## src/rtl/mr2mmm_pkg.sv

```systemverilog
// Shared types and constants for the radix-2 Montgomery multiplier.
// Holds the controller state encoding and the default operand width.
// No logic; imported by the step datapath and the top.
package mr2mmm_pkg;

  localparam int M_DEFAULT = 8;

  typedef enum logic [1:0] {
    IDLE = 2'd0,
    ITER = 2'd1,
    CORR = 2'd2,
    DONE = 2'd3
  } state_e;

endpackage

```

## src/rtl/mr2mmm_step.sv

```systemverilog
// One radix-2 Montgomery iteration: S' = (S + a_i*B + q*N) / 2.
// Latency: purely combinational.
// Backpressure: none; evaluated every cycle, consumed only while iterating.
module mr2mmm_step
  import mr2mmm_pkg::*;
#(
  parameter int M = M_DEFAULT
) (
  input  logic [M+1:0] s_i,
  input  logic         a_bit_i,
  input  logic [M-1:0] b_i,
  input  logic [M-1:0] n_i,
  output logic [M+1:0] s_o
);

  logic         q;
  logic [M+2:0] add_b;
  logic [M+2:0] add_n;
  logic [M+2:0] sum;

  // q makes the sum even so the shift divides exactly by two.
  always_comb begin
    q     = s_i[0] ^ (a_bit_i & b_i[0]);
    add_b = a_bit_i ? {3'b000, b_i} : '0;
    add_n = q ? {3'b000, n_i} : '0;
    sum   = {1'b0, s_i} + add_b + add_n;
    s_o   = (M + 2)'(sum >> 1);
  end

endmodule

```

## src/rtl/mr2mmm_unit.sv

```systemverilog
// Sequential Montgomery multiplier: result = A*B*2^-M mod N (N odd).
// Latency: M+1 cycles from accept to done for odd N, done next cycle for even N.
// Backpressure: start is only sampled in IDLE; busy marks the unit occupied.
module mr2mmm_unit
  import mr2mmm_pkg::*;
#(
  parameter int M = M_DEFAULT
) (
  input  logic         clk,
  input  logic         rst_n,
  input  logic         start,
  input  logic         sq,
  input  logic [M-1:0] a,
  input  logic [M-1:0] b,
  input  logic [M-1:0] n,
  output logic [M-1:0] result,
  output logic         done,
  output logic         busy,
  output logic         err
);

  localparam int             CW   = $clog2(M + 1);
  localparam logic [CW-1:0]  LAST = CW'(M - 1);

  state_e        state_q, state_d;
  logic [M-1:0]  a_q, b_q, n_q, result_q;
  logic          err_q;
  logic [M+1:0]  s_q, s_next;
  logic [CW-1:0] cnt_q;
  logic          s_ge_n;

  // Multiplier bits are consumed LSB first by shifting the A register.
  mr2mmm_step #(.M(M)) u_step (
    .s_i     (s_q),
    .a_bit_i (a_q[0]),
    .b_i     (b_q),
    .n_i     (n_q),
    .s_o     (s_next)
  );

  assign s_ge_n = (s_q >= {2'b00, n_q});

  // State register.
  always_ff @(posedge clk or negedge rst_n) begin
    if (!rst_n) state_q <= IDLE;
    else        state_q <= state_d;
  end

  // Next-state: even modulus skips straight to DONE with an error flag.
  always_comb begin
    state_d = state_q;
    unique case (state_q)
      IDLE: if (start) state_d = n[0] ? ITER : DONE;
      ITER: if (cnt_q == LAST) state_d = CORR;
      CORR: state_d = DONE;
      DONE: state_d = IDLE;
      default: state_d = IDLE;
    endcase
  end

  // Status outputs decoded from the state alone.
  always_comb begin
    done = (state_q == DONE);
    busy = (state_q != IDLE);
  end

  // Operand capture, iteration datapath and final conditional subtraction.
  always_ff @(posedge clk or negedge rst_n) begin
    if (!rst_n) begin
      a_q      <= '0;
      b_q      <= '0;
      n_q      <= '0;
      s_q      <= '0;
      cnt_q    <= '0;
      result_q <= '0;
      err_q    <= 1'b0;
    end else begin
      unique case (state_q)
        IDLE: begin
          if (start) begin
            if (n[0]) begin
              a_q   <= a;
              b_q   <= sq ? a : b;
              n_q   <= n;
              s_q   <= '0;
              cnt_q <= '0;
            end else begin
              result_q <= '0;
              err_q    <= 1'b1;
            end
          end
        end
        ITER: begin
          s_q   <= s_next;
          a_q   <= a_q >> 1;
          cnt_q <= cnt_q + CW'(1);
        end
        CORR: begin
          result_q <= s_ge_n ? (s_q[M-1:0] - n_q) : s_q[M-1:0];
          err_q    <= 1'b0;
        end
        default: ;
      endcase
    end
  end

  assign result = result_q;
  assign err    = err_q;

endmodule

```

## config.mk

```make
export PLATFORM = asap7
export DESIGN_NAME = mr2mmm_unit
export DESIGN_NICKNAME = d
export VERILOG_FILES = /design/src/rtl/mr2mmm_pkg.sv /design/src/rtl/mr2mmm_step.sv /design/src/rtl/mr2mmm_unit.sv
export SDC_FILE = /design/constraint.sdc
export NUM_CORES = 1
export LEC_CHECK = 0
export BUFFER_PORTS_ARGS = -buffer_cell BUFx3_ASAP7_75t_R
export CAP_MARGIN = 20
export CORE_UTILIZATION = 40
export CORNER = BC
export DETAILED_ROUTE_END_ITERATION = 8
export SETUP_SLACK_MARGIN = 20.0
export SYNTH_ARGS = -nofsm -noshare
export SYNTH_HDL_FRONTEND = slang
export SYNTH_SLANG_ARGS = --single-unit
```

## constraint.sdc

```tcl
# times in ps, capacitances in fF
create_clock -name clk -period 450 [get_ports clk]
set_input_delay 67.5 -clock clk [delete_from_list [all_inputs] [get_ports clk]]
set_output_delay 67.5 -clock clk [all_outputs]
set_load 2 [all_outputs]
```

* Word level (Yosys, flattened, before mapping)
Index checks and enable logic that the tools add are counted.
** Storage, ports and cells
- Register bits after elaboration :: 49
- Input port bits :: 28
- Output and inout port bits :: 11
- Logic and storage cells :: 54
** Cells by class
- Add/sub/neg operators :: 4
- $lt $le $gt $ge :: 1
- Equal/unequal tests :: 8
- Mux-type cells :: 23
- Bitwise logic cells :: 2
- Reduce and logical (&&, ||, !) cells :: 8
** Operators with widths (count)
- 8-bit 2-to-1 mux :: 8
- 8-bit case mux with 2 select lines :: 2
- 10-bit 2-to-1 mux :: 2
- 10-bit case mux with 2 select lines :: 1
- 10-bit by 11-bit adder with 11-bit output :: 1
- 11-bit adder :: 1
- 10-bit by 8-bit greater-or-equal comparator with 1-bit output :: 1
- 3-bit AND reduction :: 3
- 4-bit 2-to-1 mux :: 2
- 2-bit != test, second input constant :: 4
- 2-bit case mux with 4 select lines :: 1
- 4-bit case mux with 2 select lines :: 1
- 8-bit subtractor :: 1
- 2-bit 2-to-1 mux :: 3
- 2-bit nonzero test :: 3
- 4-bit by 1-bit adder with 4-bit output, second input constant :: 1
- 2-bit equality test, second input constant :: 2
- 4-bit by 3-bit equality test with 1-bit output, second input constant :: 1
- 2-bit by 1-bit equality test with 1-bit output, second input constant :: 1
- 2-bit zero test :: 1
- 1-bit 2-to-1 mux :: 2
- 1-bit case mux with 2 select lines :: 1
- 2-bit AND reduction :: 1
- 1-bit AND :: 1
- 1-bit bitwise XOR :: 1

* Logic depth before layout (Yosys ltp)
Gate-level depths: netlist of the first run.
- Depth after elaboration :: 5
- Depth in mapped cells :: 12
- Gate-level depth less buffers :: 11

* Hierarchy
From an unflattened synthesis of the first run, not the netlist that was laid out.
** Second synthesis, totals
- Cell total of the unflattened synthesis :: 355
- Area total of the unflattened synthesis :: 48.420 um2
** By module, submodules not included
- mr2mmm_unit :: times used 1, cells each 283, area each 39.760 um2, sequential area each 18.575 um2
- mr2mmm_step :: times used 1, cells each 72, area each 8.661 um2, sequential area each 0.000 um2

* Least setup slack after synthesis of the first run
OpenSTA, ideal clock, no wires.
- Kind :: reg-to-reg
- Start point :: reg a_q[0]
- End point :: reg s_q[6]
- Setup time :: 14.9 ps
- Data arrival time :: 354.6 ps
- Data required time :: 435.1 ps
- Slack :: 80.5 ps
- Stages on the path, launching flop included :: 13
- Buffers on the path :: 1
- Clock period less this slack :: 369.5 ps
- Cells stage by stage :: DFFASRHQNx1 BUFx3 OR3x1 INVx1 OR3x1 FAx1 OAI21x1 FAx1 MAJx2 AOI221x1 OR2x2 XNOR2x2 AO32x1
** On the way
- Longest elaborated chain between the ends :: 5
- Elaborated cells on any way between the ends :: 7
- Classes of those cells :: add/sub: 2; mux: 3; bitwise: 2
** RTL lines
- from (decl) :: RTL line mr2mmm_unit.sv:26 : logic [M-1:0] a_q, b_q, n_q, result_q;
- from (signal assigned) :: RTL line mr2mmm_unit.sv:95 : a_q <= a_q >> 1;
- branches (longest 3 deep; another with 10-bit by 11-bit adder with 11-bit output)
- 11-bit adder (*) :: RTL line mr2mmm_step.sv:26 : sum = {1'b0, s_i} + add_b + add_n;
- 10-bit case mux with 2 select lines (*) :: RTL line mr2mmm_unit.sv:78 : unique case (state_q)
- to (signal assigned) :: RTL line mr2mmm_unit.sv:94 : s_q <= s_next;
- to (decl) :: RTL line mr2mmm_unit.sv:28 : logic [M+1:0] s_q, s_next;
Every way passes the cells marked *.
A chain may end at the register's enable or synchronous reset.

* Worst setup path in the final report of the first run
Same ends and word-level chain as after synthesis.

==> impl_metrics.tcl, run 1 <==
set metrics [dict create \
    cp.required_ps 482 \
    routedWlPerCell_um 1.90 \
    critPathArrivalTime_ps 439 \
    yosysUniqueCellTypes 35 \
    grt_pass1_vias 3357 \
    min_period_over_period_pct 90.5 \
    hpwl_um 763 \
    cts_setup_buffers 0 \
    tightestPinTransition_ps 129 \
    setup_viol 0 \
    synthCells 364 \
    gp_congestion 0.539 \
    die_y_um 13.2 \
    critical_path_peak_fanout 10 \
    initialDrtViolationCount 64 \
    syn_to_final_growth_pct 14.6 \
    final.setup.tns_ps 0 \
    ys_seq_area_share_pct 36.8 \
    synth.avg_cell_area_sq_um 0.139 \
    grt_usage_pct 7.22 \
    drc 0 \
    drv_cap 0 \
    viasPerCell 6.80 \
    portBuffers 38 \
    htree_levels 2 \
    cp-end-kind "flip-flop" \
    nets 480 \
    outcome "finished clean" \
    final_common_cell "INVx1" \
    pin_count 39 \
    cts_tree "done" \
    hold_end "a_q[7]" \
    ys_warn_count 1 \
    reg2reg_slack_ps 43 \
    finalHoldViolCount 0 \
    fin_util_pct 46.7 \
    reg2reg_depth 11 \
    grt_max_degree 50 \
    cts.sinks 49 \
    insertion_delay_ps 44 \
    die_width_um 13.2 \
    layout-drive-gt1-share_pct 28.3 \
    start_util_pct 40.8 \
    path_class "flip-flop to flip-flop" \
    min_from "a[7]" \
    fp-row-count 41 \
    nFillCells 675 \
    hold_depth 3 \
    root_buffer "BUFx4" \
    final_cell_mix "INVx1 (56), DFFASRHQNx1 (49), TIEHIx1 (49), BUFx3 (41), NAND2x1 (28)" \
    maxSlewViolCount 0 \
    min_period_ps 407 \
    core_area_sq_um 124 \
    route.vias.total 3565 \
    first_pass_iters 4 \
    n_antenna_cell 0 \
    rsz0062_at_grt "no" \
    wirelength_um 998 \
    hp-class "input pin to flip-flop" \
    drtAntennaViolNets 0 \
    grt_overflow 0 \
    finClkSkew_ps 2.66 \
    numCtsBuffers 5 \
    fmax_mhz 2460 \
    clockBufferDepth 2 \
    startpoint_type "flip-flop" \
    worstReg2RegStart "a_q[0]" \
    synth_area_sq_um 50.5 \
    ys_ff_latch 49 \
    cts.reportedPaths.clkPinSlew_ps 19 \
    max_slew_margin_pct 59.7 \
    post_cts_resized 0 \
    holdBufCountCts 0 \
    grt_pass1_wl_um 1640 \
    timing.rr.end "s_q[6]" \
    die_area_sq_um 175 \
]
==> worst max-delay path, stage by stage, from the launching register on <==
cell,delay [ps]
DFFASRHQNx1,65
OR3x1,33
INVx1,28
OR3x1,22
FAx1,81
OAI21x1,26
FAx1,32
MAJx2,29
AOI221x1,17
OR2x2,23
XNOR2x2,20
AO32x1,17
==> per-layer routing <==
| metal | vias up | routed length [um] | GRT usage, % |
|---|---|---|---|
| M1 | 1362 | - | - |
| M2 | 2024 | 409 | 16.4 |
| M3 | 159 | 499 | 14.7 |
| M4 | 20 | 71 | 2.59 |
| M5 | 0 | 18 | 1.61 |
| M6 | 0 | 0 | 0 |
| M7 | - | 0 | 0 |
==> through the flow <==
step / std cells / area, sq um / hold WS, ps / worst slack (ps)
after floorplan: 412 / 52.6 / 36.8 / 80.5
after global placement: 517 / 57.1 / 38.8 / 57.9
after detailed placement: 517 / 57.1 / 38.9 / 45.6
after CTS: 524 / 57.8 / 32.8 / 43.4
after global routing: 524 / 57.8 / 31.7 / 31.9
final: 524 / 57.8 / 34.3 / 42.7
==> worst max path at each step <==
stage	from	to	slack (ps)
2_1_floorplan	a_q[0]	s_q[6]	80
3_3_place_gp	a_q[0]	s_q[6]	58
3_5_place_dp	a_q[0]	s_q[6]	46
4_1_cts	a_q[0]	s_q[6]	43
5_1_grt	a_q[0]	s_q[6]	32
6_report	a_q[0]	s_q[6]	43
==> sequential cells by signal, indices dropped and copies added, names as in the netlist <==
register / count
err: 1
result: 8
state_q: 2
cnt_q: 4
s_q: 10
a_q: 8
n_q: 8
b_q: 8
==> cells by family (layout without fill, tap and decap cells) <==
family | after synthesis | after routing | synth area share, %
AO/OA/AOI/OAI | 97 | 97 | 24.5
XOR/XNOR | 13 | 13 | 4.13
adder cells (fa/ha/maj) | 21 | 21 | 6.90
buffers and inverters | 75 | 105 | 8.09
flip-flops | 49 | 49 | 36.8
other | 1 | 49 | 0.0867
AND/OR/NAND/NOR | 108 | 108 | 19.5
==> cell type report <==
| cell class | instances | area [sq um] | area share [%] |
|---|---|---|---|
| multi-input combinational | 239 | 27.8 | 48.0 |
| tie | 49 | 2.14 | 3.71 |
| clock buffer | 7 | 0.758 | 1.31 |
| tap | 82 | 2.39 | 4.14 |
| timing repair buffer | 41 | 3.59 | 6.20 |
| sequential | 49 | 18.6 | 32.1 |
| inverter | 57 | 2.60 | 4.49 |
==> synth_stat cells (all sizes together) <==
cell type	count	area [sq um]
NAND2	28	2.45
XOR2	5	0.802
AO221	10	1.46
OR3	20	1.76
AND5	5	0.583
OA31	1	0.219
AO211	4	0.933
XNOR2	8	1.28
AO21	20	1.75
BUF	18	1.49
DFFASRHQN	49	18.6
AND3	17	1.49
INV	57	2.60
OAI22	3	0.437
AOI221	2	0.408
MAJ	11	1.44
AND2	7	0.612
AND4	6	0.612
FA	10	2.04
AO222	7	1.22
AO22	3	0.394
AOI21	11	1.28
OAI21	5	0.583
AO32	8	0.933
OA211	12	1.40
OR2	12	1.05
NOR2	11	0.962
AOI211	3	0.525
TIEHI	1	0.0437
OA21	8	0.816
NOR3	2	0.321
Power of run 1 is left out: the tool's default activity adds up to more than one toggle a clock period on the data nets, which glitch-free logic cannot reach.
==> run 2, diff against run 1 <==
--- a/config.mk
+++ b/config.mk
@@ -10,7 +10,9 @@
 export CORE_UTILIZATION = 40
 export CORNER = BC
 export DETAILED_ROUTE_END_ITERATION = 8
+export RECOVER_POWER = 100
 export SETUP_SLACK_MARGIN = 20.0
+export SLEW_MARGIN = 0
 export SYNTH_ARGS = -nofsm -noshare
 export SYNTH_HDL_FRONTEND = slang
 export SYNTH_SLANG_ARGS = --single-unit
==> run 2 against run 1 <==
Count of clock-buffer cells in the layout unchanged. Global-route usage unchanged. Sequential cell count unchanged. Core utilization decreased by 0.18 points. Non-clock buffer count unchanged. Register-to-register slack about the same. First-iteration DRC count unchanged. Cell area decreased by 0.38%. Setup slack got worse by 0.19 ps. Critical endpoint unchanged.
==> impl_metrics.tcl, run 2 (synthesis results as in run 1) <==
set metrics [dict create \
    outcome "finished clean" \
    finalHoldViolCount 0 \
    die_width_um 13.2 \
    largest_reg_flops 10 \
    cp-end-kind "flip-flop" \
    grt_pass1_wl_um 1640 \
    start_util_pct 40.8 \
    rsz0062_at_grt "no" \
    numCtsBuffers 5 \
    startpoint_type "flip-flop" \
    n_antenna_cell 0 \
    wirelength_um 995 \
    drtAntennaViolNets 0 \
    grt_usage_pct 7.22 \
    cts_tree "done" \
    drv_cap 0 \
    insertion_delay_ps 44 \
    layout-drive-gt1-share_pct 28.3 \
    syn_to_final_growth_pct 14.1 \
    portBuffers 38 \
    setup_viol 0 \
    cts_setup_buffers 0 \
    drc 0 \
    root_buffer "BUFx4" \
    largest_register "s_q" \
    pin_count 39 \
    initialDrtViolationCount 64 \
    maxSlewViolCount 0 \
    fp-row-count 41 \
    core_area_sq_um 124 \
    critPathArrivalTime_ps 439 \
    min_from "a[7]" \
    gp_congestion 0.539 \
    hp-class "input pin to flip-flop" \
    fmax_mhz 2450 \
    tightestPinTransition_ps 163 \
    holdBufCountCts 0 \
    die_area_sq_um 175 \
    viasPerCell 6.75 \
    cts.sinks 49 \
    first_pass_iters 4 \
    nFillCells 676 \
    grt_pass1_vias 3357 \
    grt_max_degree 50 \
    multi_input_area_sq_um 27.8 \
    nets 480 \
    critical_path_peak_fanout 10 \
    crit_start "a_q[0]" \
    cp.required_ps 482 \
    final_area_sq_um 57.6 \
    min_period_over_period_pct 90.6 \
    ff_latch_area_sq_um 18.6 \
    worstReg2RegStart "a_q[0]" \
    final_common_cell "INVx1" \
    cts.reportedPaths.clkPinSlew_ps 19 \
    htree_levels 2 \
    post_cts_resized 0 \
    path_class "flip-flop to flip-flop" \
    max_slew_margin_pct 49.2 \
    final.setup.tns_ps 0 \
    clockBufferDepth 2 \
    min_period_ps 407 \
    routedWlPerCell_um 1.90 \
    finClkSkew_ps 2.59 \
    final_cell_mix "INVx1 (56), DFFASRHQNx1 (49), TIEHIx1 (49), NAND2x1 (28), BUFx3 (26)" \
    dpl_cell_area_sq_um 57.1 \
    route.vias.total 3539 \
    die_y_um 13.2 \
    grt_overflow 0 \
    hpwl_um 763 \
]
==> run 2: changes by cell type in the layout (fill, tap and decap cells not counted) <==
| cell | change |
|---|---|
| BUFx2 | +15 |
| BUFx3 | -15 |
==> run 2: area by class of cell <==
cell class,instances,area share (%)
clock buffer,7,1.32
inverter,57,4.51
multi-input combinational,239,48.2
sequential,49,32.2
tap,82,4.15
tie,49,3.72
timing repair buffer,41,5.85
==> run 2: critical path, stage by stage, from the launching register on <==
cell	delay (ps)
DFFASRHQNx1	65
OR3x1	33
INVx1	28
OR3x1	22
FAx1	81
OAI21x1	26
FAx1	32
MAJx2	29
AOI221x1	17
OR2x2	23
XNOR2x2	20
AO32x1	17
==> run 2: through the flow <==
stage / setup slack [ps] / util (%) / std cells / hold WS (ps)
2_1_floorplan: 80.5 / - / 412 / 36.8
3_3_place_gp: 57.9 / 46.1 / 517 / 38.8
3_5_place_dp: 45.6 / 46.1 / 517 / 38.9
4_1_cts: 43.4 / 46.7 / 524 / 32.8
5_1_grt: 31.9 / 46.6 / 524 / 31.7
6_report: 42.5 / 46.6 / 524 / 34.4
==> run 2: final timing paths <==
kind | end | slack (ps) | cells after the start
max | s_q[6] | 43 | 11
min | a_q[7] | 34 | 3
max reg2reg | s_q[6] | 43 | 11
min reg2reg | b_q[4] | 39 | 1
max in group asynchronous | a_q[5] | 364 | 1
min in group asynchronous | result[0] | 52 | 1
==> run 2: routing by layer <==
metal	routed length (um)	vias to the layer above	share of wire [%]	global-route usage [%]
M1	-	1362	-	-
M2	410	2008	41	16.4
M3	498	151	50	14.7
M4	68	18	6.8	2.59
M5	17	0	1.7	1.61
M6	0	0	0	0
M7	0	-	0	0
Power of run 2 is left out for the same reason.
==> run 3, diff against run 2 <==
--- a/config.mk
+++ b/config.mk
@@ -7,9 +7,12 @@
 export LEC_CHECK = 0
 export BUFFER_PORTS_ARGS = -buffer_cell BUFx3_ASAP7_75t_R
 export CAP_MARGIN = 20
+export CELL_PAD_IN_SITES_DETAIL_PLACEMENT = 2
+export CELL_PAD_IN_SITES_GLOBAL_PLACEMENT = 2
 export CORE_UTILIZATION = 40
 export CORNER = BC
 export DETAILED_ROUTE_END_ITERATION = 8
+export PLACE_DENSITY_LB_ADDON = 0.1
 export RECOVER_POWER = 100
 export SETUP_SLACK_MARGIN = 20.0
 export SLEW_MARGIN = 0
==> run 3 against run 2 <==
Critical path depth did not move. Setup slack got worse by 2.1 ps. Cell area fell by 0.13%. Sequential cell count did not move. First-iteration DRC count rose by 25%. Sequential share of layout area barely moved. Count of clock-buffer cells in the layout did not move. Die area did not move. Register-to-register slack got worse by 2 ps. Critical path type unchanged. Largest cell class unchanged.
==> impl_metrics.tcl, run 3 (synthesis results as in run 1) <==
set metrics [dict create \
    outcome "finished clean" \
    final_area_sq_um 57.5 \
    n_antenna_cell 0 \
    cts.reportedPaths.clkPinSlew_ps 22 \
    holdBufCountCts 0 \
    dpl_cell_area_sq_um 56.9 \
    root_buffer "BUFx4" \
    cp-end-kind "flip-flop" \
    grt_pass1_vias 3675 \
    numCtsBuffers 5 \
    crit_slowest_cell "FAx1" \
    cts_setup_buffers 0 \
    path_class "flip-flop to flip-flop" \
    route.vias.total 3656 \
    m2_length_um 459 \
    finClkSkew_ps 3.64 \
    routedWlPerCell_um 2.18 \
    hpwl_um 892 \
    drc 0 \
    rsz0062_at_grt "no" \
    place_ws_ps 44.8 \
    tightestPinTransition_ps 187 \
    viasPerCell 6.99 \
    cts_tree "done" \
    initialDrtViolationCount 80 \
    cp.required_ps 481 \
    layout-drive-gt1-share_pct 28.1 \
    hp-class "input pin to flip-flop" \
    syn_to_final_growth_pct 14.0 \
    reg2reg_slack_ps 40 \
    drv_cap 0 \
    grt_overflow 0 \
    min_period_ps 410 \
    fp-row-count 41 \
    worstReg2RegStart "a_q[0]" \
    cp.buffers_inverters 1 \
    setup_viol 0 \
    nets 478 \
    timing.rr.end "s_q[6]" \
    hold_end "n_q[7]" \
    die_width_um 13.2 \
    m4_length_um 49 \
    die_y_um 13.2 \
    min_period_over_period_pct 91.0 \
    fmax_mhz 2440 \
    startpoint_type "flip-flop" \
    cp_cell_sequence "OR3x1 -> INVx1 -> OR3x1 -> FAx1 -> OAI21x1 -> FAx1 -> MAJx2 -> AOI221x1 -> OR2x2 -> XNOR2x2 -> AO32x1" \
    insertion_delay_ps 45 \
    cts.sinks 49 \
    largest_reg_flops 10 \
    grt_pass1_wl_um 1870 \
    critical_path_peak_fanout 10 \
    maxSlewViolCount 0 \
    clockBufferDepth 2 \
    largest_register "s_q" \
    hold_depth 2 \
    setup_slack_ps 40.4 \
    max_slew_margin_pct 41.7 \
    pin_count 39 \
    wl_m3_um 613 \
    critical_path.max_stage_delay_ps 82 \
    first_pass_iters 3 \
    grt_max_degree 50 \
    wirelength_um 1140 \
    post_cts_resized 0 \
    drtAntennaViolNets 0 \
    htree_levels 2 \
    finalHoldViolCount 0 \
    die_area_sq_um 175 \
    final.setup.tns_ps 0 \
    critical_path.top_delay_family "adder cells" \
    final_cell_mix "INVx1 (56), DFFASRHQNx1 (49), TIEHIx1 (49), NAND2x1 (28), BUFx3 (26)" \
    min_from "n[7]" \
    portBuffers 38 \
    critPathArrivalTime_ps 440 \
    grt_usage_pct 8.19 \
    reg2reg_depth 11 \
    gp_congestion 0.528 \
    core_area_sq_um 124 \
    start_util_pct 40.8 \
    dr.max_layer_used "M5" \
    final_common_cell "INVx1" \
]
==> run 3: changes by cell type in the layout (fill, tap and decap cells not counted), sizes merged <==
| cell | delta |
|---|---|
| BUF | -2 |
| INV | +1 |
==> run 3: per-layer routing <==
metal | vias up | track usage, %
M2 | 2165 | 18.0
M7 | - | 0
M1 | 1359 | -
M4 | 23 | 1.91
M6 | 0 | 0
M5 | 0 | 1.52
M3 | 109 | 18.2
==> run 3: layout make-up <==
class	instances	area, sq um
Clock buffer	7	0.758
Timing Repair Buffer	39	3.22
Fill cell	824	66.2
Tap cell	82	2.39
Clock inverter	1	0.0729
Tie cell	49	2.14
Inverter	57	2.60
Multi-Input combinational cell	239	27.8
Sequential cell	49	18.6
==> run 3: worst max-delay path by stage <==
| stage | startpoint | end | slack (ps) | cells past startpoint |
|---|---|---|---|---|
| finish | a_q[0] | s_q[6] | 40 | 11 |
| CTS | a_q[0] | s_q[6] | 41 | 11 |
| global placement | a_q[0] | s_q[6] | 56 | 11 |
| detailed placement | a_q[0] | s_q[6] | 45 | 11 |
| global route | a_q[0] | s_q[6] | 24 | 11 |
| floorplan | a_q[0] | s_q[6] | 80 | 12 |
==> run 3: worst reg2reg max path, stage delays in order, from the launching register on <==
cell	delay, ps
DFFASRHQNx1	65
OR3x1	34
INVx1	29
OR3x1	23
FAx1	82
OAI21x1	26
FAx1	32
MAJx2	29
AOI221x1	16
OR2x2	23
XNOR2x2	20
AO32x1	17
==> run 3: per-stage QoR <==
stage,util (%),hold slack [ps],cells
after floorplan,-,36.8,412
after global placement,46.0,38.9,515
after detailed placement,46.0,39.4,515
after CTS,46.6,33.1,523
after global routing,46.5,32.4,523
final,46.5,34.5,523
Power of run 3 is left out for the same reason.
